Note: the PDK is modified. The flow below ran on IHP SG13G2 with a modified .lib file, in which the cells' delays, pin capacitances and power were randomly rescaled. The results are therefore not those of the original IHP SG13G2. The other PDK files (.lef, .gds, wire RC) are unchanged.

--- config.mk ---
export PLATFORM = ihp-sg13g2
export DESIGN_NAME = acc_cpu_flat
export DESIGN_NICKNAME = d
export VERILOG_FILES = /design/src/rtl/acc_cpu_if.sv /design/src/rtl/acc_cpu.sv /design/src/flat_wrapper.sv
export SDC_FILE = /design/constraint.sdc
export NUM_CORES = 1
export LEC_CHECK = 0
export BUFFER_PORTS_ARGS = -buffer_cell sg13g2_buf_2
export CORE_MARGIN = 17
export CORE_UTILIZATION = 50
export CTS_BUF_LIST = sg13g2_buf_16
export CTS_CLUSTER_DIAMETER = 30
export DETAILED_ROUTE_END_ITERATION = 10
export GPL_TIMING_DRIVEN = 0
export LIB_FILES = /design/modified/sg13g2_stdcell_typ_1p20V_25C.lib
export PLACE_DENSITY = 0.74
export SYNTH_ARGS = -nofsm -noshare
export SYNTH_HDL_FRONTEND = slang
export SYNTH_SLANG_ARGS = --single-unit
--- constraint.sdc ---
create_clock -name clk -period 4.3 [get_ports clk]
set_input_delay 0.215 -clock clk [delete_from_list [all_inputs] [get_ports clk]]
set_output_delay 0.215 -clock clk [all_outputs]
set_load 0.03 [all_outputs]
--- src/rtl/acc_cpu_if.sv ---
// Host-side bus of the accumulator CPU: program-load port plus the in/out streams.
// Handshake rule: a transfer happens on the rising edge where valid && ready are both 1.
interface acc_cpu_if #(
  parameter int DATA_W = 8,
  parameter int ADDR_W = 4
);
  logic                prog_we;
  logic [ADDR_W-1:0]   prog_addr;
  logic [ADDR_W+3:0]   prog_data;
  logic [DATA_W-1:0]   in_data;
  logic                in_valid;
  logic                in_ready;
  logic [DATA_W-1:0]   out_data;
  logic                out_valid;
  logic                out_ready;

  modport master (
    output prog_we, prog_addr, prog_data, in_data, in_valid, out_ready,
    input  in_ready, out_data, out_valid
  );

  modport slave (
    input  prog_we, prog_addr, prog_data, in_data, in_valid, out_ready,
    output in_ready, out_data, out_valid
  );
endinterface

--- src/rtl/acc_cpu.sv ---
// Multi-cycle accumulator CPU (HALT/FETCH/EXEC) with loadable program memory and stream IO.
// Optional feature: define ACC_CPU_SHIFT_EN to make opcode E a left shift (otherwise NOP).
module acc_cpu #(
  parameter int DATA_W = 8,
  parameter int ADDR_W = 4
) (
  input  logic              clk,
  input  logic              rst,
  input  logic              start,
  acc_cpu_if.slave          bus,
  output logic              hlt,
  output logic              z_flag,
  output logic              s_flag,
  output logic              c_flag,
  output logic [ADDR_W-1:0] pc,
  output logic [1:0]        state_dbg
);
  localparam int IW    = 4 + ADDR_W;
  localparam int DEPTH = 1 << ADDR_W;

  localparam logic [3:0] OP_NOP = 4'h0, OP_LDI = 4'h1, OP_LDA = 4'h2, OP_STA = 4'h3;
  localparam logic [3:0] OP_ADD = 4'h4, OP_SUB = 4'h5, OP_AND = 4'h6, OP_OR  = 4'h7;
  localparam logic [3:0] OP_XOR = 4'h8, OP_JMP = 4'h9, OP_JZ  = 4'hA, OP_JC  = 4'hB;
  localparam logic [3:0] OP_IN  = 4'hC, OP_OUT = 4'hD, OP_SHL = 4'hE, OP_HLT = 4'hF;

  typedef enum logic [1:0] {S_HALT = 2'd0, S_FETCH = 2'd1, S_EXEC = 2'd2} state_t;

  state_t              state, state_n;
  logic [ADDR_W-1:0]   pc_n;
  logic [IW-1:0]       ir, ir_n;
  logic [DATA_W-1:0]   acc, acc_n;
  logic                z_n, s_n, c_n, flag_upd;
  logic                imem_we, dmem_we;
  logic [DATA_W:0]     sum;

  logic [IW-1:0]       imem [DEPTH];
  logic [DATA_W-1:0]   dmem [DEPTH];

  logic [3:0]          op;
  logic [ADDR_W-1:0]   a;
  logic [DATA_W-1:0]   dval;

  assign op   = ir[IW-1 -: 4];
  assign a    = ir[ADDR_W-1:0];
  assign dval = dmem[a];

  assign hlt           = (state == S_HALT);
  assign state_dbg     = state;
  assign bus.out_data  = acc;
  assign bus.in_ready  = (state == S_EXEC) && (op == OP_IN);
  assign bus.out_valid = (state == S_EXEC) && (op == OP_OUT);

  // Gated by rst as well so nothing lands in memory while reset is held.
  assign imem_we = (state == S_HALT) && bus.prog_we && !rst;

  always_comb begin
    state_n  = state;
    pc_n     = pc;
    ir_n     = ir;
    acc_n    = acc;
    z_n      = z_flag;
    s_n      = s_flag;
    c_n      = c_flag;
    flag_upd = 1'b0;
    dmem_we  = 1'b0;
    sum      = '0;
    unique case (state)
      S_HALT: begin
        if (start) begin
          pc_n    = '0;
          state_n = S_FETCH;
        end
      end
      S_FETCH: begin
        ir_n    = imem[pc];
        pc_n    = pc + ADDR_W'(1);
        state_n = S_EXEC;
      end
      S_EXEC: begin
        state_n = S_FETCH;
        case (op)
          OP_LDI: begin acc_n = DATA_W'(a); flag_upd = 1'b1; end
          OP_LDA: begin acc_n = dval;       flag_upd = 1'b1; end
          OP_STA: dmem_we = 1'b1;
          OP_ADD: begin
            sum      = {1'b0, acc} + {1'b0, dval};
            acc_n    = sum[DATA_W-1:0];
            c_n      = sum[DATA_W];
            flag_upd = 1'b1;
          end
          OP_SUB: begin
            acc_n    = acc - dval;
            c_n      = (acc < dval);
            flag_upd = 1'b1;
          end
          OP_AND: begin acc_n = acc & dval; flag_upd = 1'b1; end
          OP_OR:  begin acc_n = acc | dval; flag_upd = 1'b1; end
          OP_XOR: begin acc_n = acc ^ dval; flag_upd = 1'b1; end
          OP_JMP: pc_n = a;
          OP_JZ:  if (z_flag) pc_n = a;
          OP_JC:  if (c_flag) pc_n = a;
          OP_IN: begin
            if (bus.in_valid) begin
              acc_n    = bus.in_data;
              flag_upd = 1'b1;
            end else begin
              state_n = S_EXEC;
            end
          end
          OP_OUT: if (!bus.out_ready) state_n = S_EXEC;
          OP_SHL: begin
`ifdef ACC_CPU_SHIFT_EN
            c_n      = acc[DATA_W-1];
            acc_n    = {acc[DATA_W-2:0], 1'b0};
            flag_upd = 1'b1;
`endif
          end
          OP_HLT: state_n = S_HALT;
          default: ;
        endcase
      end
      default: state_n = S_HALT;
    endcase
    if (flag_upd) begin
      z_n = (acc_n == '0);
      s_n = acc_n[DATA_W-1];
    end
  end

  always_ff @(posedge clk or posedge rst) begin
    if (rst) begin
      state  <= S_HALT;
      pc     <= '0;
      ir     <= '0;
      acc    <= '0;
      z_flag <= 1'b0;
      s_flag <= 1'b0;
      c_flag <= 1'b0;
    end else begin
      state  <= state_n;
      pc     <= pc_n;
      ir     <= ir_n;
      acc    <= acc_n;
      z_flag <= z_n;
      s_flag <= s_n;
      c_flag <= c_n;
    end
  end

  // Memories carry no reset; dmem_we is only raised in EXEC, which reset leaves at once.
  always_ff @(posedge clk) begin
    if (imem_we) imem[bus.prog_addr] <= bus.prog_data;
    if (dmem_we) dmem[a] <= acc;
  end
endmodule

--- src/flat_wrapper.sv ---
// flat-port wrapper written by rule: the top's interface ports become plain ports
module acc_cpu_flat 
#(
  parameter int DATA_W = 8,
  parameter int ADDR_W = 4
)
  (clk, rst, start, hlt, z_flag, s_flag, c_flag, pc, state_dbg, bus_prog_we, bus_prog_addr, bus_prog_data, bus_in_data, bus_in_valid, bus_out_ready, bus_in_ready, bus_out_data, bus_out_valid);
  acc_cpu_if #(.DATA_W(DATA_W), .ADDR_W(ADDR_W)) bus_i ();
  input  logic clk;
  input  logic rst;
  input  logic start;
  output logic hlt;
  output logic z_flag;
  output logic s_flag;
  output logic c_flag;
  output logic [ADDR_W-1:0] pc;
  output logic [1:0] state_dbg;
  input wire logic [$bits(bus_i.prog_we)-1:0] bus_prog_we;
  input wire logic [$bits(bus_i.prog_addr)-1:0] bus_prog_addr;
  input wire logic [$bits(bus_i.prog_data)-1:0] bus_prog_data;
  input wire logic [$bits(bus_i.in_data)-1:0] bus_in_data;
  input wire logic [$bits(bus_i.in_valid)-1:0] bus_in_valid;
  input wire logic [$bits(bus_i.out_ready)-1:0] bus_out_ready;
  output wire logic [$bits(bus_i.in_ready)-1:0] bus_in_ready;
  output wire logic [$bits(bus_i.out_data)-1:0] bus_out_data;
  output wire logic [$bits(bus_i.out_valid)-1:0] bus_out_valid;
  assign bus_i.prog_we = bus_prog_we;
  assign bus_i.prog_addr = bus_prog_addr;
  assign bus_i.prog_data = bus_prog_data;
  assign bus_i.in_data = bus_in_data;
  assign bus_i.in_valid = bus_in_valid;
  assign bus_i.out_ready = bus_out_ready;
  assign bus_in_ready = bus_i.in_ready;
  assign bus_out_data = bus_i.out_data;
  assign bus_out_valid = bus_i.out_valid;
  acc_cpu #(.DATA_W(DATA_W), .ADDR_W(ADDR_W)) u_core (.clk(clk), .rst(rst), .start(start), .bus(bus_i), .hlt(hlt), .z_flag(z_flag), .s_flag(s_flag), .c_flag(c_flag), .pc(pc), .state_dbg(state_dbg));
endmodule
--- ihp-sg13g2_excerpts/config.mk ---
# Some lines of ihp-sg13g2/config.mk
# A value set with ?= is a default, which the design's own settings replace.
export DONT_USE_CELLS += \
sg13g2_lgcp_1 \
sg13g2_sighold \
sg13g2_slgcp_1 \
sg13g2_dfrbp_2
export CORE_MARGIN ?= 17.5
export PLACE_DENSITY ?= 0.65
export MIN_ROUTING_LAYER    ?= Metal2
export MAX_ROUTING_LAYER    ?= Metal5
--- ihp-sg13g2_excerpts/tech.lef ---
# Some lines of ihp-sg13g2/lef/sg13g2_tech.lef
LAYER Metal1
  TYPE ROUTING ;
  DIRECTION HORIZONTAL ;
  PITCH 0.42 ;
  WIDTH 0.16 ;
END Metal1
LAYER Metal2
  TYPE ROUTING ;
  DIRECTION VERTICAL ;
  PITCH 0.48 ;
  WIDTH 0.20 ;
END Metal2
LAYER Metal3
  TYPE ROUTING ;
  DIRECTION HORIZONTAL ;
  PITCH 0.42 ;
  WIDTH 0.20 ;
END Metal3
LAYER Metal4
  TYPE ROUTING ;
  DIRECTION VERTICAL ;
  PITCH 0.48 ;
  WIDTH 0.20 ;
END Metal4
LAYER Metal5
  TYPE ROUTING ;
  DIRECTION HORIZONTAL ;
  PITCH 0.42 ;
  WIDTH 0.20 ;
END Metal5
# Some lines of ihp-sg13g2/lef/sg13g2_stdcell.lef
SITE CoreSite
  CLASS CORE ;
  SIZE 0.48 BY 3.78 ;
END CoreSite
--- ihp-sg13g2_excerpts/setRC.tcl ---
# Some lines of ihp-sg13g2/setRC.tcl
# Resistance in kohm and capacitance in pF, per um of wire. Final timing uses extracted values instead.
set_layer_rc -layer Metal2 -resistance 2.53519E-03 -capacitance 1.69121E-04
set_layer_rc -layer Metal3 -resistance 1.54329E-03 -capacitance 1.82832E-04
set_layer_rc -layer Metal4 -resistance 6.31424E-04 -capacitance 1.66454E-04
set_layer_rc -layer Metal5 -resistance 6.84051E-04 -capacitance 8.57431E-05
set_wire_rc -signal -resistance 2.07259E-03 -capacitance 1.73072E-04
set_wire_rc -clock -resistance 2.48603E-03 -capacitance 1.44812E-04
--- ihp-sg13g2_excerpts/modified/cells.lib ---
/* Modified .lib (not the original IHP SG13G2 values) */
/* Excerpt of the modified library that the flow read. It holds, for a selection of cell families,
   the type with the most total area after synthesis of the first run. It also covers part of the
   worst setup path after layout of the first run. Delay tables are given for some arcs of that
   path, cut to the rows and columns near its slews and loads. Where several tables fit an arc's
   edges, the slowest sets its delay; tables that set no delay on this path are left out. Further
   tables are examples, with their first few index points only. Everything else is left out. */
/* /design/modified/sg13g2_stdcell_typ_1p20V_25C.lib (modified) */
library (sg13g2_stdcell_typ_1p20V_25C) {
  delay_model : table_lookup;
  capacitive_load_unit (1,pf);
  leakage_power_unit : "1pW";
  time_unit : "1ns";
  voltage_unit : "1V";
  nom_voltage : 1.2;
  power_lut_template (POWER_7x7ds1) {
    variable_1 : input_transition_time;
    variable_2 : total_output_net_capacitance;
  }
  lu_table_template (TIMING_DELAY_7x7ds1) {
    variable_1 : input_net_transition;
    variable_2 : total_output_net_capacitance;
  }
  power_lut_template (passive_POWER_7x1ds1) {
    variable_1 : input_transition_time;
  }
  cell (sg13g2_a221oi_1) {
    area : 14.5152;
    cell_leakage_power : 191.006;
    pin (Y) {
      direction : "output";
      function : "!((A1*A2)+(B1*B2)+C1)";
    }
    pin (A1) {
      direction : "input";
      capacitance : 0.00385652;
    }
    pin (A2) {
      direction : "input";
      capacitance : 0.00390321;
    }
    pin (B1) {
      direction : "input";
      capacitance : 0.00380189;
    }
    pin (B2) {
      direction : "input";
      capacitance : 0.00392677;
    }
    pin (C1) {
      direction : "input";
      capacitance : 0.00371267;
    }
  }
  cell (sg13g2_a22oi_1) {
    area : 10.8486;
    pin (Y) {
      direction : "output";
      function : "!((A1*A2)+(B1*B2))";
      timing () {
        related_pin : "A2";
        timing_sense : negative_unate;
        timing_type : combinational;
        when : "(A1 * B1)";
        cell_fall (TIMING_DELAY_7x7ds1) {
          index_1 ("0.0966, 0.174");
          index_2 ("0.001, 0.0234, 0.039");
          values ( \
            "0.0777854, 0.178877, 0.242837", \
            "0.0981181, 0.211211, 0.27751" \
          );
        }
      }
    }
    pin (A1) {
      direction : "input";
      capacitance : 0.00403469;
    }
    pin (A2) {
      direction : "input";
      capacitance : 0.0040244;
    }
    pin (B1) {
      direction : "input";
      capacitance : 0.00394923;
    }
    pin (B2) {
      direction : "input";
      capacitance : 0.00392001;
    }
  }
  cell (sg13g2_and2_1) {
    area : 9.072;
    cell_leakage_power : 236.689;
    pin (X) {
      direction : "output";
      function : "(A*B)";
      timing () {
        related_pin : "A";
        timing_sense : positive_unate;
        timing_type : combinational;
        cell_rise (TIMING_DELAY_7x7ds1) {
          index_1 ("0.0186, 0.0966");
          index_2 ("0.001, 0.0234, 0.039");
          values ( \
            "0.0510491, 0.104013, 0.137664", \
            "0.0758351, 0.129549, 0.163141" \
          );
        }
      }
    }
    pin (A) {
      direction : "input";
      capacitance : 0.00312735;
    }
    pin (B) {
      direction : "input";
      capacitance : 0.00311943;
    }
  }
  cell (sg13g2_buf_1) {
    area : 7.2576;
    cell_leakage_power : 197.467;
    pin (X) {
      direction : "output";
      function : "A";
    }
    pin (A) {
      direction : "input";
      capacitance : 0.00282924;
    }
  }
  cell (sg13g2_buf_16) {
    area : 45.36;
    pin (X) {
      direction : "output";
      function : "A";
      timing () {
        related_pin : "A";
        timing_sense : positive_unate;
        timing_type : combinational;
        cell_rise (TIMING_DELAY_7x7ds1) {
          index_1 ("0.0186, 0.0966, 0.174, 0.3294, 0.6408");
          index_2 ("0.001, 0.3744, 0.624");
          values ( \
            "0.0481339, 0.11175, 0.149643", \
            "0.0805046, 0.145147, 0.18296", \
            "0.101502, 0.167879, 0.205524", \
            "0.132038, 0.202075, 0.239417", \
            "0.174004, 0.252843, 0.289627" \
          );
        }
      }
    }
    pin (A) {
      direction : "input";
      capacitance : 0.0213124;
    }
  }
  cell (sg13g2_buf_2) {
    area : 9.072;
    pin (X) {
      direction : "output";
      function : "A";
      timing () {
        related_pin : "A";
        timing_sense : positive_unate;
        timing_type : combinational;
        cell_rise (TIMING_DELAY_7x7ds1) {
          index_1 ("0.3294, 0.6408, 1.263");
          index_2 ("0.0468, 0.078");
          values ( \
            "0.197557, 0.234598", \
            "0.247464, 0.284116", \
            "0.316877, 0.354245" \
          );
        }
      }
    }
    pin (A) {
      direction : "input";
      capacitance : 0.00327407;
    }
  }
  cell (sg13g2_dfrbpq_1) {
    area : 48.9888;
    cell_leakage_power : 872.982;
    pin (Q) {
      direction : "output";
      function : "IQ";
      timing () {
        related_pin : "CLK";
        timing_sense : non_unate;
        timing_type : rising_edge;
        cell_rise (TIMING_DELAY_7x7ds1) {
          index_1 ("0.0186, 0.0966");
          index_2 ("0.001, 0.0234");
          values ( \
            "0.0859716, 0.121856", \
            "0.106636, 0.142836" \
          );
        }
      }
    }
    pin (CLK) {
      direction : "input";
      capacitance : 0.00274198;
      internal_power () {
        rise_power (passive_POWER_7x1ds1) {
          index_1 ("0.0186, 0.0966, 0.174");
          values ( \
            "0.0127038, 0.0122596, 0.0122899" \
          );
        }
      }
    }
    pin (D) {
      direction : "input";
      capacitance : 0.00140542;
    }
    pin (RESET_B) {
      direction : "input";
      capacitance : 0.00503579;
    }
    ff (IQ,IQN) {
      clear : "RESET_B'";
      clocked_on : "CLK";
      next_state : "D";
    }
  }
  cell (sg13g2_inv_1) {
    area : 5.4432;
    cell_leakage_power : 60.4831;
    pin (Y) {
      direction : "output";
      function : "!(A)";
      timing () {
        related_pin : "A";
        timing_sense : negative_unate;
        timing_type : combinational;
        cell_rise (TIMING_DELAY_7x7ds1) {
          index_1 ("0.0186, 0.0966");
          index_2 ("0.001, 0.0234");
          values ( \
            "0.0137783, 0.0568809", \
            "0.0266884, 0.0853439" \
          );
        }
      }
    }
    pin (A) {
      direction : "input";
      capacitance : 0.00384238;
    }
  }
  cell (sg13g2_mux2_1) {
    area : 18.144;
    cell_leakage_power : 339.948;
    pin (X) {
      direction : "output";
      function : "(!S*A0)+(S*A1)";
      timing () {
        related_pin : "S";
        timing_sense : negative_unate;
        timing_type : combinational;
        when : "(A0 * !A1)";
        cell_fall (TIMING_DELAY_7x7ds1) {
          index_1 ("0.0966, 0.174, 0.3294");
          index_2 ("0.001, 0.0234");
          values ( \
            "0.178872, 0.247517", \
            "0.200997, 0.269519", \
            "0.232733, 0.301354" \
          );
        }
      }
      internal_power () {
        related_pin : "S";
        rise_power (POWER_7x7ds1) {
          index_1 ("0.0186, 0.0966");
          index_2 ("0.001, 0.0234, 0.039");
          values ( \
            "0.0175182, 0.0182527, 0.0183058", \
            "0.0173419, 0.0180392, 0.0181519" \
          );
        }
      }
    }
    pin (A0) {
      direction : "input";
      capacitance : 0.00344788;
    }
    pin (A1) {
      direction : "input";
      capacitance : 0.00357692;
    }
    pin (S) {
      direction : "input";
      capacitance : 0.00626238;
    }
  }
  cell (sg13g2_nand2_1) {
    area : 7.2576;
    cell_leakage_power : 142.992;
    pin (Y) {
      direction : "output";
      function : "!(A*B)";
      timing () {
        related_pin : "A";
        timing_sense : negative_unate;
        timing_type : combinational;
        cell_rise (TIMING_DELAY_7x7ds1) {
          index_1 ("0.0186, 0.0966");
          index_2 ("0.001, 0.0234");
          values ( \
            "0.0134036, 0.0512476", \
            "0.0257863, 0.0764127" \
          );
        }
      }
    }
    pin (A) {
      direction : "input";
      capacitance : 0.00277049;
    }
    pin (B) {
      direction : "input";
      capacitance : 0.002859;
    }
  }
  cell (sg13g2_nor2_1) {
    area : 7.2576;
    cell_leakage_power : 92.0451;
    pin (Y) {
      direction : "output";
      function : "!(A+B)";
      timing () {
        related_pin : "A";
        timing_sense : negative_unate;
        timing_type : combinational;
        cell_rise (TIMING_DELAY_7x7ds1) {
          index_1 ("0.0186, 0.0966");
          index_2 ("0.001, 0.0234, 0.039");
          values ( \
            "0.0364947, 0.150438, 0.228546", \
            "0.0570812, 0.177515, 0.255885" \
          );
        }
      }
    }
    pin (A) {
      direction : "input";
      capacitance : 0.00304068;
    }
    pin (B) {
      direction : "input";
      capacitance : 0.00291906;
    }
  }
  cell (sg13g2_o21ai_1) {
    area : 9.072;
    cell_leakage_power : 230.485;
    pin (Y) {
      direction : "output";
      function : "!((A1+A2)*B1)";
      timing () {
        related_pin : "A1";
        timing_sense : negative_unate;
        timing_type : combinational;
        cell_rise (TIMING_DELAY_7x7ds1) {
          index_1 ("0.0186, 0.0966, 0.174");
          index_2 ("0.001, 0.0234");
          values ( \
            "0.062831, 0.210209", \
            "0.0896274, 0.24067", \
            "0.107051, 0.266739" \
          );
        }
      }
      internal_power () {
        related_pin : "B1";
        rise_power (POWER_7x7ds1) {
          index_1 ("0.0186, 0.0966, 0.174");
          index_2 ("0.001, 0.0234");
          values ( \
            "0.00288265, 0.00375682", \
            "0.0026216, 0.00335506", \
            "0.00287399, 0.00310884" \
          );
        }
      }
    }
    pin (A1) {
      direction : "input";
      capacitance : 0.00367499;
    }
    pin (A2) {
      direction : "input";
      capacitance : 0.00364125;
    }
    pin (B1) {
      direction : "input";
      capacitance : 0.0034985;
    }
  }
  cell (sg13g2_or2_1) {
    area : 9.072;
    cell_leakage_power : 145.917;
    pin (X) {
      direction : "output";
      function : "(A+B)";
      timing () {
        related_pin : "A";
        timing_sense : positive_unate;
        timing_type : combinational;
        cell_rise (TIMING_DELAY_7x7ds1) {
          index_1 ("0.0186, 0.0966");
          index_2 ("0.001, 0.0234, 0.039");
          values ( \
            "0.0586214, 0.127235, 0.172405", \
            "0.0972716, 0.166429, 0.211655" \
          );
        }
      }
    }
    pin (A) {
      direction : "input";
      capacitance : 0.00288844;
    }
    pin (B) {
      direction : "input";
      capacitance : 0.00268763;
    }
  }
  cell (sg13g2_tiehi) {
    area : 7.2576;
    cell_leakage_power : 81.2925;
    pin (L_HI) {
      direction : "output";
      function : "1";
    }
  }
  cell (sg13g2_xnor2_1) {
    area : 14.5152;
    cell_leakage_power : 233.72;
    pin (Y) {
      direction : "output";
      function : "!(A^B)";
      timing () {
        related_pin : "A";
        timing_sense : non_unate;
        timing_type : combinational;
        cell_rise (TIMING_DELAY_7x7ds1) {
          index_1 ("0.0186, 0.0966");
          index_2 ("0.001, 0.0234, 0.039");
          values ( \
            "0.0326377, 0.111849, 0.165808", \
            "0.0491627, 0.13115, 0.185327" \
          );
        }
      }
    }
    pin (A) {
      direction : "input";
      capacitance : 0.00612775;
    }
    pin (B) {
      direction : "input";
      capacitance : 0.00554626;
    }
  }
}
(results with the modified .lib)
## Word level (Yosys, flattened, before mapping)

Memory sizes are Yosys's and may differ from the RTL's. A register that Yosys moved wholly into a read port is not among the register bits.
Cells that the tools add are included.

| word-level totals | value |
|---|---|
| word-level logic and storage cells | 70 |
| output and inout bits | 20 |
| memory bits (writable) | 256 |
| register bits after elaboration | 17 |
| memories kept | 2 |
| bits of input ports | 26 |

Memory list:

| name | words | width | rd ports | clocked after Yosys merged registers in | write ports | RTL line | text |
|---|---|---|---|---|---|---|---|
| u_core.dmem | 16 | 8 | 1 | 0 | 1 | acc_cpu.sv:37 | `logic [DATA_W-1:0] dmem [DEPTH];` |
| u_core.imem | 16 | 8 | 1 | 1 | 1 | acc_cpu.sv:36 | `logic [IW-1:0] imem [DEPTH];` |

| cells by class | value |
|---|---|
| multiplexer cells | 23 |
| $add $sub $neg | 3 |
| order comparisons | 1 |
| reduce and logical (&&, ||, !) cells | 12 |
| bitwise logic cells | 3 |
| eq/ne operators | 20 |

Operators with widths:

| kind | number |
|---|---|
| case mux 8 bit (8 select lines) | 1 |
| == test 4 bit (second input constant) | 7 |
| case mux 4 bit (3 select lines) | 2 |
| == test 4 x 3 -> 1 bit (second input constant) | 4 |
| 2-to-1 mux 8 bit | 2 |
| 2-to-1 mux 4 bit | 3 |
| case mux 2 bit (3 select lines) | 2 |
| adder 8 x 8 -> 9 bit | 1 |
| AND 8 bit | 1 |
| == test 4 x 2 -> 1 bit (second input constant) | 2 |
| zero test 8 bit | 1 |
| < comparator 8 bit | 1 |
| 2-to-1 mux 1 bit | 8 |
| bitwise OR 8 bit | 1 |
| subtractor 8 bit | 1 |
| bitwise XOR 8 bit | 1 |
| OR reduction 7 bit | 1 |
| 2-to-1 mux 2 bit | 3 |
| inequality test 3 x 2 -> 1 bit (second input constant) | 2 |
| AND reduction 5 bit | 1 |
| adder 4 x 1 -> 4 bit (second input constant) | 1 |
| == test 4 x 1 -> 1 bit (second input constant) | 1 |
| logical AND 1 bit | 4 |
| inequality test 4 bit (second input constant) | 1 |
| 9 further kinds | 10 |

## Longest topological paths before layout

Gate-level depths: netlist of the first run.

| logic depth | value |
|---|---|
| depth after elaboration | 5 |
| gate-level depth with buffers | 16 |
| gate-level depth less buffers | 12 |

## Least setup slack after synthesis of the first run

No wires, ideal clock.

| timing path | value |
|---|---|
| path type | register -> register |
| start point | reg u_core.ir[1] (read register of u_core.imem) |
| end point | reg u_core.z_flag |
| cell stages (with the launch flop) | 15 |
| buffers on the path | 3 |
| period minus slack after synthesis | 1,940 ps |
| setup slack | 2,360 ps |
| arrival | 1,871 ps |
| required time | 4,231 ps |
| setup time | 69 ps |
| cell sequence | dfrbpq_1 buf_8 buf_16 mux4_1 mux2_1 a221oi_1 buf_2 nor3_1 a21o_1 a221oi_1 a221oi_1 mux2_1 a21o_1 a21o_1 o21ai_1 |

| on the way | value |
|---|---|
| word-level cells in the longest chain between the ends | 5 |
| elaborated cells between the ends (all ways) | 9 |
| classes of those cells | add/sub: 2; mux: 2; bitwise: 3; reduce/logical: 1; memory: 1 |

Ends and longest elaborated chain:

| what | RTL line | text |
|---|---|---|
| from (decl) | acc_cpu.sv:30 | `logic [IW-1:0] ir, ir_n;` |
| memory read (16 x 8 bit) * | n/a |  |
| subtractor 8 bit, or another cell as far along | acc_cpu.sv:92 | `acc_n = acc - dval;` |
| case mux 8 bit (8 select lines) * | acc_cpu.sv:81 | `case (op)` |
| 2-to-1 mux 8 bit * | acc_cpu.sv:67 | `unique case (state)` |
| named net u_core.acc_n[7] | acc_cpu.sv:31 | `logic [DATA_W-1:0] acc, acc_n;` |
| zero test 8 bit * | acc_cpu.sv:125 | `z_n = (acc_n == '0);` |
| to (signal assigned) | acc_cpu.sv:144 | `z_flag <= z_n;` |
| to (decl) | acc_cpu.sv:12 | `output logic z_flag,` |

Mark *: on every way through the listed nets, which the timed path passes. The rest lies on a longest branch.
A chain may end at the register's enable or synchronous reset.

## Worst setup path after layout of the first run

Same ends and word-level chain as after synthesis.

## The excerpt's cells in the synthesized netlist of the first run

Cells by type:

| cell | number | total area (um2) |
|---|---|---|
| dfrbpq_1 | 281 | 13,765.9 |
| mux2_1 | 253 | 4,590.4 |
| o21ai_1 | 105 | 952.6 |
| buf_1 | 113 | 820.1 |
| nand2_1 | 102 | 740.3 |
| nor2_1 | 72 | 522.5 |
| a221oi_1 | 22 | 319.3 |
| a22oi_1 | 17 | 184.4 |
| inv_1 | 30 | 163.3 |
| xnor2_1 | 7 | 101.6 |
| and2_1 | 11 | 99.8 |
| buf_16 | 2 | 90.7 |
| buf_2 | 6 | 54.4 |
| or2_1 | 6 | 54.4 |
| tiehi | 1 | 7.3 |
| types not in the excerpt (21) | 241 | 4,372.7 |
| total | 1,269 | 26,839.8 |

## Worst setup path after layout of the first run, arc by arc

With extracted wires. A load is pins plus wire; the timer also models wire resistance, so a delay can differ from the table's value at that load.

| start of the path | value |
|---|---|
| path type | register -> register |
| launch clock arrival | 0.2848 ns |

Arcs:

| cell | timing arc | transitions | input wire delay (ns) | slew at the input (ns) | fanout | load capacitance (pF) | cell delay (ns) | arrival at the output (ns) |
|---|---|---|---|---|---|---|---|---|
| dfrbpq_1 | CLK -> Q | rise -> rise | 0.0000 | 0.0174 | 1 | 0.0111 | 0.1019 | 0.3867 |
| buf_8 | A -> X | rise -> rise | 0.0000 | 0.0299 | 4 | 0.0659 | 0.0738 | 0.4606 |
| buf_16 | A -> X | rise -> rise | 0.0018 | 0.0387 | 3 | 0.0302 | 0.0614 | 0.5237 |
| buf_1 | A -> X | rise -> rise | 0.0004 | 0.0191 | 8 | 0.1325 | 0.3567 | 0.8809 |
| buf_16 | A -> X | rise -> rise | 0.0065 | 0.4644 | 3 | 0.0274 | 0.1554 | 1.0427 |
| buf_1 | A -> X | rise -> rise | 0.0005 | 0.0351 | 8 | 0.1049 | 0.2997 | 1.3429 |
| buf_2 | A -> X | rise -> rise | 0.0014 | 0.3685 | 3 | 0.0514 | 0.2083 | 1.5526 |
| buf_1 | A -> X | rise -> rise | 0.0006 | 0.0983 | 8 | 0.0918 | 0.2909 | 1.8441 |
| mux4_1 | S0 -> X | rise -> rise | 0.0030 | 0.3238 | 1 | 0.0086 | 0.2692 | 2.1163 |
| mux2_1 | A0 -> X | rise -> rise | 0.0001 | 0.0631 | 1 | 0.0054 | 0.1159 | 2.2324 |
| mux2_1 | A0 -> X | rise -> rise | 0.0001 | 0.0453 | 2 | 0.0161 | 0.1418 | 2.3742 |
| buf_1 | A -> X | rise -> rise | 0.0003 | 0.0831 | 3 | 0.0152 | 0.1024 | 2.4770 |
| buf_1 | A -> X | rise -> rise | 0.0002 | 0.0609 | 8 | 0.0442 | 0.1645 | 2.6417 |
| a22oi_1 | A2 -> Y | rise -> fall | 0.0009 | 0.1592 | 1 | 0.0061 | 0.1193 | 2.7619 |
| a221oi_1 | A2 -> Y | fall -> rise | 0.0001 | 0.0800 | 2 | 0.0170 | 0.2829 | 3.0449 |
| mux2_1 | S -> X | rise -> fall | 0.0004 | 0.2665 | 1 | 0.0044 | 0.2304 | 3.2757 |
| a21o_1 | B1 -> X | fall -> fall | 0.0000 | 0.0401 | 2 | 0.0113 | 0.1276 | 3.4033 |
| a21o_1 | B1 -> X | fall -> fall | 0.0001 | 0.0508 | 2 | 0.0105 | 0.1298 | 3.5332 |
| o21ai_1 | A1 -> Y | fall -> rise | 0.0001 | 0.0490 | 1 | 0.0023 | 0.0822 | 3.6154 |

| end of the path | value |
|---|---|
| arrival | 3.6154 ns |
| required time | 4.5133 ns |
| setup slack | 0.8979 ns |

(results with the modified .lib)
==> summary.txt, run 1 <==
Floorplanning
  – Tap Cells: 0
  – Core Area: 52470 um^2
  – Die width: 265.7 um
  – I/O Pins: 46
  – Row count: 60
  – Full die area: about 71000 um^2
  – Starting Density: 51.15%
  – Chip height: 265.7 um

Placed design
  – Port Buffers: 37
  – Dpl ws: slightly below 0.9 ns
  – Placer Congestion: around 0.48
  – Hpwl dp: between 40000 and 50000 um

Yosys
  – Synth warn: 1
  – XOR/XNOR Fraction of Synth Area: 0.4867%
  – Synth Register Bits: 281
  – Synthesized area per cell: 21.15 um^2
  – Yosys top cell by area: dfrbpq_1
  – Top_reg_cell synth: dfrbpq_1
  – Most frequent cell after synthesis: dfrbpq_1
  – Compound-cell area share of the yosys netlist: 7.028%
  – Netlist cell types: 36
  – Simple-Gate Fraction of Synth Area: 10.10%
  – Syn Inst Count: 1269
  – Share of the synthesized area in the top cell type: between 50% and 60%
  – Post-synthesis sequential area ratio: about half
  – Cell Area, Synth: approximately 27000 um^2
  – Synth top area cells: dfrbpq_1 (51%), mux2_1 (17%), mux4_1 (9.2%)
  – Main combinational cell family by area after synthesis: multiplexers
  – Most frequent cells after synthesis: dfrbpq_1 (281), mux2_1 (253), buf_1 (113)
  – Post-synthesis mux area share: 26.41%

Setup path
  – CP Cell Sequence: buf_8, buf_16, buf_1, buf_16, buf_1, buf_2, buf_1, mux4_1, mux2_1, mux2_1, buf_1, buf_1, a22oi_1, a221oi_1, mux2_1, a21o_1, a21o_1, o21ai_1
  – R2r startpoint: u_core.ir[1]$_DFFE_PP0P_
  – Critical path's largest stage delay: 0.36 ns
  – Reg2Reg Depth: 18
  – WP data required: 4.51 ns
  – Critical Path AT: roughly 3.6 ns
  – Critical-path cell with the highest stage delay: buf_1
  – Startpoint types: register
  – Critical R2R Capture: u_core.z_flag$_DFFE_PP0P_
  – Worst Setup SP: u_core.ir[1]$_DFFE_PP0P_
  – CP endpoint kind: register
  – Crit Path Class: register to register
  – R2r setup slk: 0.90 ns
  – Crit-path most repeated cell: buf_1
  – Worst Setup EP: u_core.z_flag$_DFFE_PP0P_
  – Max Fanout on Critical Path: 8

Drt
  – Vias per cell: 6.347
  – Pre-antenna DRT Iters: 5
  – Drt drc: 0
  – Wire per inst: ~32 um
  – Via count: 11367
  – ANT nets after route: 0
  – Initial drt markers: 761
  – Detailed Route WL: 58120 um

GRT
  – Metal3 usage: 16.43%
  – Vias in the first global route: 11688
  – First-pass GRT wire length: 87790 um
  – Grt ovf: 0
  – Largest net degree at the start of global routing: 17
  – Total Routing Usage GR: 10.82%
  – Metal4 usage: 1.036%
  – Initial antenna violation count: 0
  – Metal2 Usage GRT: 26.97%
  – Busiest grt layer: Metal2

Clock tree
  – Hold buffers post-CTS: 0
  – CTS tree: built
  – TritonCTS Sinks: 281
  – Worst-Skew Late Latency: 0.29 ns
  – Clock transition at path regs: 0.02 ns
  – Setup repair bufs after CTS: 0
  – CTS root buf: buf_16
  – Htree depth: 4
  – Post_cts resized: 0
  – CTS buffer count: 95
  – Bufs on Longest Clock Path: 3

STA
  – Max-slew violations: 0
  – Finish-stage setup viols: 0
  – Fmax: 293.9 MHz
  – Setup Skew: 0.01021 ns
  – Final Cycle Share: 79.12%
  – Worst setup margin: roughly 0.90 ns
  – Hold Fails Final Rpt: 0
  – RSZ-0062 raised after global routing: no
  – Worst-Margin Slew: 0.6940 ns
  – Setup TNS: 0 ns
  – Max-slew headroom: 72.32%
  – Max-fanout violation count: 1
  – Crit path time final: 3.402 ns

Final layout
  – # diodes: 0
  – Area Growth Syn to Fin: 28.06%
  – Final nets: 1765
  – Share of post-route cells with drive strength above 1: 10.39%

Pwr
  – Pwr dens: between 300 and 400 nW/um^2
  – Leak Pwr: roughly 2100 nW
  – Peak supply drop: 6.548 mV

Run status
  – Outcome: complete, but fails checks
  – Failing checks: fanout limit

Worst hold path
  – HP Class: input pin to register
  – Hold Path Cell Cnt: 3

Flow run
  – Max-Cap Viols: 0
per-stage QoR:
stage / utilization [%] / power [mW] / instances / hold slack [ns] / area [um^2]
after floorplan: - / 7.037 / 1524 / 0.1545 / 28690
after global placement: 55.32 / 7.478 / 1561 / 0.1592 / 29030
after detailed placement: 56.44 / 7.641 / 1642 / 0.1629 / 29610
after CTS: 65.50 / 13.11 / 1791 / 0.05341 / 34370
after global routing: 65.50 / 13.43 / 1791 / 0.07852 / 34370
final: 65.50 / 13.14 / 1791 / 0.09352 / 34370
cell usage in the layout (no fill, tap or decap), types with 3 or more instances in the layout:
cell / count
a21oi_1: 25
dfrbpq_1: 281
and3_1: 4
a22oi_1: 17
nor3_1: 19
inv_4: 5
buf_8: 4
buf_1: 194
inv_1: 51
tiehi: 256
o21ai_1: 105
a21o_1: 16
nor2_2: 3
nand4_1: 9
buf_2: 43
or3_1: 4
mux2_1: 253
nand2b_1: 23
nand3_1: 26
nor2b_1: 14
buf_16: 99
and4_1: 6
nand3b_1: 5
nand2_1: 102
or2_1: 6
nor2_1: 72
a221oi_1: 22
xnor2_1: 7
nor4_1: 9
mux4_1: 65
inv_2: 26
and2_1: 11
cell type report:
class / count / area (um^2)
fill: 2340 / 18100
sequential: 281 / 13770
multi-input combinational: 830 / 11820
buffer: 127 / 1089
clock buffer: 97 / 4400
timing repair buffer: 118 / 923.5
inverter: 30 / 163.3
tie: 256 / 1858
clock inverter: 52 / 357.4
routing by layer:
metal	wire length (um)	vias up	share of wire, %
Metal1	-	5621	-
Metal2	30060	5291	52
Metal3	24390	451	42
Metal4	3671	4	6.3
Metal5	6	-	0.010
cell families (layout without fill, tap and decap cells):
logic type	Yosys count	in the layout
flops	281	281
mux	319	319
other cells	1	256
compound gates	185	185
simple gates	317	317
xor+xnor	9	9
buf+inv	157	424
report_power, final:
| group | switching, mW | total, mW | internal [mW] |
|---|---|---|---|
| sequential | 0.152 | 4.81 | 4.66 |
| clock | 1.38 | 5.47 | 4.09 |
| combinational | 1.12 | 2.85 | 1.73 |
| total | 2.65 | 13.1 | 10.5 |
flip-flops by register name, summed over array words and instances (netlist names):
name and cells:
u_core.bus.out_data 8, u_core.c_flag 1, u_core.dmem 128, u_core.imem 128, u_core.ir 8, u_core.pc 4, u_core.s_flag 1, u_core.state_dbg 2
u_core.z_flag 1
critical path: cells and delay by family (launching register included):
kind	cells	cell delay [ns]
AO/OA/AOI/OAI	5	0.74
buffers and inverters	9	1.71
flip-flops	1	0.10
multiplexers	4	0.76
worst min-delay path by stage:
stage                                start                              end  slack, ns
2_1_floorplan  u_core.dmem[2][0]$_DFFE_PP_      u_core.dmem[2][0]$_DFFE_PP_       0.15
3_3_place_gp   u_core.dmem[2][3]$_DFFE_PP_      u_core.dmem[2][3]$_DFFE_PP_       0.16
3_5_place_dp   u_core.dmem[2][3]$_DFFE_PP_      u_core.dmem[2][3]$_DFFE_PP_       0.16
4_1_cts                              start  u_core.state_dbg[0]$_DFFE_PP0P_       0.05
5_1_grt                              start  u_core.state_dbg[0]$_DFFE_PP0P_       0.08
6_report                             start  u_core.state_dbg[0]$_DFFE_PP0P_       0.09
Power figures use the tool's default switching activity.
==> run 2, diff against run 1 <==
--- a/config.mk
+++ b/config.mk
@@ -5,6 +5,7 @@
 export SDC_FILE = /design/constraint.sdc
 export NUM_CORES = 1
 export LEC_CHECK = 0
+export ABC_AREA = 1
 export BUFFER_PORTS_ARGS = -buffer_cell sg13g2_buf_2
 export CORE_MARGIN = 17
 export CORE_UTILIZATION = 50
==> constraint.sdc (replaced) <==
create_clock -name clk -period 3.35 [get_ports clk]
set_input_delay 0.1675 -clock clk [delete_from_list [all_inputs] [get_ports clk]]
set_output_delay 0.1675 -clock clk [all_outputs]
set_load 0.03 [all_outputs]
(results with the modified .lib)
==> run 2 against run 1 <==
The flow still finishes with violations (fanout limit). Final area up 2.5%. Sequential cell count unchanged. Clock skew about the same. Routed wire length up 11%.
==> summary.txt, run 2 <==
Yosys
  – Share of the synthesized area in the top cell type: 51.49% (+0.20 points)
  – XOR/XNOR Fraction of Synth Area: 0.1086% (-0.38 points)
  – Netlist cell types: 31 (-14%)
  – Yosys top cell by area: dfrbpq_1
  – Post-synthesis sequential area ratio: 51.49% (+0.20 points)
  – Synth warn: 1 (unchanged)
  – Compound-cell area share of the yosys netlist: 14.41% (+7.4 points)
  – Post-synthesis mux area share: 0.2036% (-26 points)
  – Most frequent cell after synthesis: nand2_1
  – Most frequent cells after synthesis: nand2_1 (470), o21ai_1 (411), dfrbpq_1 (281)
  – Synthesized area per cell: 14.85 um^2 (-30%)
  – Synth Register Bits: 281 (unchanged)
  – Cell Area, Synth: 26740 um^2 (-0.39%)
  – Synth top area cells: dfrbpq_1 (51%), o21ai_1 (14%), nand2_1 (13%)
  – Top_reg_cell synth: dfrbpq_1
  – Simple-Gate Fraction of Synth Area: 24.48% (+14 points)
  – Main combinational cell family by area after synthesis: simple AND/OR/NAND/NOR gates
  – Syn Inst Count: 1801 (+42%)

Run status
  – Outcome: complete, but fails checks
  – Failing checks: fanout limit

Clock tree
  – Bufs on Longest Clock Path: 3 (unchanged)
  – Worst-Skew Late Latency: 0.29 ns (about the same)
  – Setup repair bufs after CTS: 0 (unchanged)
  – Htree depth: 4 (unchanged)
  – CTS root buf: buf_16
  – CTS tree: built
  – TritonCTS Sinks: 281 (unchanged)
  – CTS buffer count: 100 (+5.3%)
  – Clock transition at path regs: 0.02 ns (about the same)

STA
  – RSZ-0062 raised after global routing: no
  – Worst-Margin Slew: 0.3741 ns (-0.3199 ns)
  – Max-slew headroom: 85.08% (+13 points)
  – Max-slew violations: 0 (unchanged)
  – Setup TNS: 0 ns (unchanged)
  – Max-fanout violation count: 1 (unchanged)
  – Worst setup margin: 1.167 ns (+0.2688 ns)
  – Fmax: 458.0 MHz (+56%)
  – Final Cycle Share: 65.17% (-14 points)
  – Crit path time final: 2.183 ns (-1.219 ns)
  – Finish-stage setup viols: 0 (unchanged)
  – Setup Skew: 0.009941 ns (-0.0002659 ns)
  – Hold Fails Final Rpt: 0 (unchanged)

Floorplanning
  – Die width: 265.2 um (-0.17%)
  – Chip height: 265.2 um (-0.17%)
  – Starting Density: 51.06% (-0.091 points)
  – Core Area: 52360 um^2 (-0.21%)
  – Row count: 60 (unchanged)
  – Full die area: 70350 um^2 (-0.33%)
  – Tap Cells: 0 (unchanged)
  – I/O Pins: 46 (unchanged)

Pwr
  – Final Power: 13.37 mW (+1.8%)
  – Cell Int Power: 11.34 mW (+8.2%)
  – Pwr dens: 379.5 nW/um^2 (-0.71%)
  – Clock power share: 60.3% (+19 points)
  – Sw Share: 15.17% (-5.0 points)
  – Peak supply drop: 15.23 mV (+130%)
  – Sw power: 2.028 mW (-23%)
  – Combinational power share: 0.7% (-21 points)
  – Leak Pwr: 2060 nW (-1.2%)
  – Sequential share of power: 39.0% (+2.3 points)

Drt
  – Detailed Route WL: 64410 um (+11%)
  – Via count: 14198 (+25%)
  – Wire per inst: 27.18 um (-16%)
  – Drt drc: 0 (unchanged)
  – Pre-antenna DRT Iters: 5 (unchanged)
  – Initial drt markers: 1130 (+48%)
  – ANT nets after route: 0 (unchanged)
  – Vias per cell: 5.991 (-5.6%)

GRT
  – Busiest grt layer: Metal2
  – Total Routing Usage GR: 11.98% (+1.2 points)
  – Metal3 usage: 17.27% (+0.84 points)
  – Grt ovf: 0 (unchanged)
  – First-pass GRT wire length: 97330 um (+11%)
  – Largest net degree at the start of global routing: 17 (unchanged)
  – Metal4 usage: 1.014% (-0.022 points)
  – Vias in the first global route: 13676 (+17%)
  – Metal2 Usage GRT: 31.17% (+4.2 points)
  – Initial antenna violation count: 0 (unchanged)

Placed design
  – Port Buffers: 44 (+19%)
  – Dpl ws: 1.168 ns (+0.2743 ns)
  – Placer Congestion: 0.4558 (-4.6%)
  – Placed cell areas: 29710 um^2 (+0.31%)
  – Hpwl dp: 47070 um (+9.8%)

Final layout
  – Final Util: 67.31% (+1.8 points)
  – # diodes: 0 (unchanged)
  – Area Growth Syn to Fin: 31.83%
  – Final nets: 2328 (+32%)
  – Share of post-route cells with drive strength above 1: 13.42% (+3.0 points)
  – Top flop regs: u_core.dmem x128, u_core.imem x128
  – Most common cell after layout, fill and taps aside: nand2_1
  – Commonest cells after routing, fill and taps aside: nand2_1 (470), o21ai_1 (411), dfrbpq_1 (281), tiehi (256), buf_1 (190)
  – Post-route cell area: 35250 um^2 (+2.5%)

Setup path
  – Startpoint types: register
  – Critical Path AT: 2.41 ns (-1.21 ns)
  – WP data required: 3.58 ns (-0.93 ns)
  – CP endpoint kind: register
  – Crit Path Class: register to register
  – Reg2Reg Depth: 23 (+5)
  – Max Fanout on Critical Path: 8 (unchanged)

Flow run
  – Max-Cap Viols: 0 (unchanged)

Worst hold path
  – HP Class: input pin to asynchronous set/reset pin
[run 2: changes by cell type after synthesis, sizes merged, moves of 17 or more]
cell,delta
a21oi,-17
a221oi,-21
a22oi,-17
inv,+135
mux2,-251
mux4,-65
nand2,+428
nand2b,+37
nand3,+123
nand4,+19
nor2,-59
nor3,-18
o21ai,+306
[run 2: metal layers]
metal   up-vias  wire (um)
Metal5        -         43
Metal4        6       5706
Metal3      690      25720
Metal2     6571      32940
Metal1     6931          -
[run 2: final cells by class]
cell class,instances,area [um^2]
multi-input combinational,1223,10480
tie,256,1858
timing repair buffer,144,1134
fill,2475,17120
clock buffer,113,5126
clock inverter,57,399.2
inverter,165,976.1
buffer,131,1506
sequential,281,13770
[run 2: timing repair]
| item | 4_1_cts | 5_1_grt |
|---|---|---|
| resized for setup | 0 | 0 |
| hold endpoints to repair | 1 | 0 |
| hold buffers | 1 | 0 |
[run 2: worst max-delay path, stage by stage (launching register included)]
cell and delay, ns:
dfrbpq_1 0.12, buf_16 0.07, buf_1 0.25, nor2_2 0.12
buf_8 0.09, buf_1 0.18, buf_16 0.12, buf_16 0.06
buf_1 0.16, nand2_1 0.05, o21ai_1 0.06, o21ai_1 0.14
nand4_1 0.16, buf_2 0.12, a21o_1 0.11, o21ai_1 0.04
nand4_1 0.06, inv_1 0.02, nand3_1 0.06, nand2_2 0.03
nand2_2 0.03, inv_2 0.02, nand2_2 0.02, nand2_2 0.01
[run 2: cell families after synthesis]
| group | after synthesis |
|---|---|
| compound gates | 423 |
| xor+xnor | 2 |
| buf+inv | 296 |
| flops | 281 |
| mux | 3 |
| other cells | 1 |
| simple gates | 795 |
[run 2: final timing paths]
check | start | to | slack, ns
max | u_core.ir[0]$_DFFE_PP0P_ | u_core.z_flag$_DFFE_PP0P_ | 1.17
max in group asynchronous | rst | u_core.ir[7]$_DFFE_PP0P_ | 2.74
min reg2reg | u_core.imem[8][5]$_DFFE_PP_ | u_core.imem[8][5]$_DFFE_PP_ | 0.16
min in group clk | start | u_core.state_dbg[0]$_DFFE_PP0P_ | 0.05
max reg2reg | u_core.ir[0]$_DFFE_PP0P_ | u_core.z_flag$_DFFE_PP0P_ | 1.17
min | rst | u_core.z_flag$_DFFE_PP0P_ | 0.05
[run 2: stage by stage]
step | instances | hold slack [ns]
6_report | 2370 | 0.04905
3_5_place_dp | 2199 | 0.1636
2_1_floorplan | 2056 | 0.1550
5_1_grt | 2370 | 0.01321
4_1_cts | 2370 | 0.01291
3_3_place_gp | 2100 | 0.1609
[run 2: power groups by stage]
stage / Combinational (mW) / Sequential [mW] / Clock (mW)
finish: 0.0886 / 5.22 / 8.06
global placement: 0.0736 / 5.25 / 0
CTS: 0.0814 / 5.22 / 8.07
global route: 0.100 / 5.22 / 8.23
detailed placement: 0.0804 / 5.25 / 0
floorplan: 0.0491 / 5.25 / 0
==> run 3, diff against run 2 <==
--- a/config.mk
+++ b/config.mk
@@ -14,7 +14,7 @@
 export DETAILED_ROUTE_END_ITERATION = 10
 export GPL_TIMING_DRIVEN = 0
 export LIB_FILES = /design/modified/sg13g2_stdcell_typ_1p20V_25C.lib
-export PLACE_DENSITY = 0.74
+export PLACE_DENSITY = 0.76
 export SYNTH_ARGS = -nofsm -noshare
 export SYNTH_HDL_FRONTEND = slang
 export SYNTH_SLANG_ARGS = --single-unit
==> constraint.sdc (replaced) <==
create_clock -name clk -period 1.95 [get_ports clk]
set_input_delay 0.0975 -clock clk [delete_from_list [all_inputs] [get_ports clk]]
set_output_delay 0.0975 -clock clk [all_outputs]
set_load 0.03 [all_outputs]
(results with the modified .lib)
==> run 3 against run 2 <==
The flow still finishes with violations (fanout limit). Sequential share of layout area increased by 0.78 points. Count of clock-buffer cells in the layout down 16. Total power up 59%. Global-route usage shrank 0.17 points. Critical path type unchanged. Critical endpoint unchanged.
==> summary.txt, run 3 (synthesized netlist as in run 2, its figures left out) <==
Pwr
  – Leak Pwr: 2069 nW (+0.43%)
  – Pwr dens: 615.1 nW/um^2 (+62%)
  – Peak supply drop: 23.13 mV (+52%)

Run status
  – Outcome: complete, but fails checks
  – Failing checks: fanout limit

Placed design
  – Port Buffers: 44 (unchanged)
  – Placed cell areas: 29710 um^2 (unchanged)
  – Dpl ws: -0.1805 ns (-1.349 ns)
  – Hpwl dp: 47240 um (+0.34%)
  – Placer Congestion: 0.4759 (+4.4%)

Clock tree
  – CTS root buf: buf_16
  – CTS tree: built
  – Clock transition at path regs: 0.02 ns (about the same)
  – Setup repair bufs after CTS: 0 (unchanged)
  – Bufs on Longest Clock Path: 3 (unchanged)
  – Htree depth: 4 (unchanged)
  – Worst-Skew Late Latency: 0.29 ns (about the same)
  – TritonCTS Sinks: 281 (unchanged)
  – CTS buffer count: 96 (-4.0%)

Final layout
  – Commonest cells after routing, fill and taps aside: nand2_1 (470), o21ai_1 (411), dfrbpq_1 (281), tiehi (256), buf_1 (183)
  – Share of post-route cells with drive strength above 1: 13.25% (-0.16 points)
  – Most common cell after layout, fill and taps aside: nand2_1
  – # diodes: 0 (unchanged)
  – Final Util: 65.99% (-1.3 points)
  – Top flop regs: u_core.dmem x128, u_core.imem x128
  – Area Growth Syn to Fin: 29.23%
  – Final nets: 2325 (-0.13%)
  – Post-route cell area: 34550 um^2 (-2.0%)

Floorplanning
  – Core Area: 52360 um^2 (unchanged)
  – I/O Pins: 46 (unchanged)
  – Starting Density: 51.06% (unchanged)
  – Full die area: 70350 um^2 (unchanged)
  – Row count: 60 (unchanged)
  – Chip height: 265.2 um (unchanged)
  – Die width: 265.2 um (unchanged)
  – Tap Cells: 0 (unchanged)

GRT
  – Total Routing Usage GR: 11.81% (-0.17 points)
  – Grt ovf: 0 (unchanged)
  – Largest net degree at the start of global routing: 17 (unchanged)
  – Initial antenna violation count: 0 (unchanged)
  – Vias in the first global route: 13643 (-0.24%)
  – First-pass GRT wire length: 96530 um (-0.82%)

STA
  – Finish-stage setup viols: 0 (unchanged)
  – Fmax: 548.8 MHz (+20%)
  – Hold Fails Final Rpt: 0 (unchanged)
  – RSZ-0062 raised after global routing: no
  – Crit path time final: 1.822 ns (-0.3611 ns)
  – Worst-Margin Slew: 0.3379 ns (-0.03625 ns)
  – Max-slew headroom: 86.52% (+1.4 points)
  – Final Cycle Share: 93.45% (+28 points)
  – Min Hold Slack: 0.03715 ns (-0.01190 ns)
  – Max-fanout violation count: 1 (unchanged)
  – Max-slew violations: 0 (unchanged)
  – Worst setup margin: 0.1277 ns (-1.039 ns)
  – Setup Skew: 0.01453 ns (+0.004584 ns)

Flow run
  – Max-Cap Viols: 0 (unchanged)

Worst hold path
  – HP Class: input pin to register

Setup path
  – Critical path's largest stage delay: 0.17 ns (-0.08 ns)
  – Max Fanout on Critical Path: 8 (unchanged)
  – CP Cell Sequence: buf_16, buf_4, nor2_2, buf_8, buf_2, buf_16, buf_2, nand2_2, o21ai_1, o21ai_1, nand4_1, buf_2, nand2b_1, nand2_1, nand3b_1, a21oi_1, nand3_1, nand2_1, nand4_1, nor2_2, nand2_2, nand2_2
  – WP data required: 2.17 ns (-1.41 ns)
  – Critical Path AT: 2.05 ns (-0.36 ns)
  – Startpoint types: register
  – Crit Path Class: register to register
  – Critical-path cell with the highest stage delay: o21ai_1
  – CP endpoint kind: register

Drt
  – Vias per cell: 5.935 (-0.94%)
  – Wire per inst: 27.06 um (-0.43%)
  – Drt drc: 0 (unchanged)
  – Via count: 13970 (-1.6%)
  – Pre-antenna DRT Iters: 5 (unchanged)
  – Detailed Route WL: 63700 um (-1.1%)
  – Initial drt markers: 1028 (-9.0%)
  – ANT nets after route: 0 (unchanged)
[run 3: cell types whose count changed in the layout (fill, tap and decap cells not counted)]
| cell | before | now |
|---|---|---|
| buf_1 | 190 | 183 |
| buf_16 | 120 | 104 |
| buf_2 | 60 | 65 |
| buf_4 | 2 | 4 |
| dlygate4sd3_1 | 1 | 2 |
| inv_1 | 168 | 164 |
| inv_2 | 43 | 48 |
| inv_4 | 7 | 5 |
[run 3: final cells by class]
cell class / count / area, um^2
buffer: 131 / 1506
clock buffer: 97 / 4400
clock inverter: 56 / 391.9
fill: 2550 / 17810
inverter: 165 / 976.1
multi-input combinational: 1223 / 10480
sequential: 281 / 13770
tie: 256 / 1858
timing repair buffer: 145 / 1174
[run 3: what timing repair did]
item                                   in CTS  in global routing
endpoints found under the hold margin       2                  0
hold buffers                                2                  0
setup endpoints to repair                   6                  8
pin swaps                                   0                  2
resized for setup                           3                  6
[run 3: worst max-delay path: cells and delay by family (launching register included)]
kind,cells,cell delay [ns]
buffers and inverters,7,0.72
AND/OR/NAND/NOR,12,0.63
AO/OA/AOI/OAI,3,0.29
flip-flops,1,0.12
[run 3: through the flow]
step                instances  setup TNS, ns  power, mW
floorplan                2056              0      9.108
global placement         2100              0      9.149
detailed placement       2199        -0.6631      9.160
CTS                      2354              0      21.24
global route             2354              0      21.55
finish                   2354              0      21.25
[run 3: metal layers]
layer,share of wire [%],wire length [um],track usage (%)
Metal2,52,32940,30.47
Metal3,40,25520,17.13
Metal4,8.1,5169,1.118
Metal5,0.12,77,0
[run 3: where the power goes]
part	switching (mW)	total [mW]	internal (mW)
sequential	0	8.97	8.97
combinational	0.123	0.153	0.0305
clock	3.09	12.1	9.04
total	3.21	21.3	18.0
[run 3: path summary, 6_finish.rpt]
| kind | from | to | slack (ns) | cells after the start |
|---|---|---|---|---|
| min | bus_in_valid | u_core.state_dbg[0]$_DFFE_PP0P_ | 0.04 | 5 |
| max | u_core.ir[0]$_DFFE_PP0P_ | u_core.z_flag$_DFFE_PP0P_ | 0.13 | 22 |
| max reg2reg | u_core.ir[0]$_DFFE_PP0P_ | u_core.z_flag$_DFFE_PP0P_ | 0.13 | 22 |
| min reg2reg | u_core.imem[4][4]$_DFFE_PP_ | u_core.imem[4][4]$_DFFE_PP_ | 0.17 | 2 |
| max in group asynchronous | rst | u_core.ir[4]$_DFFE_PP0P_ | 1.40 | 5 |
| min in group asynchronous | rst | u_core.z_flag$_DFFE_PP0P_ | 0.09 | 3 |
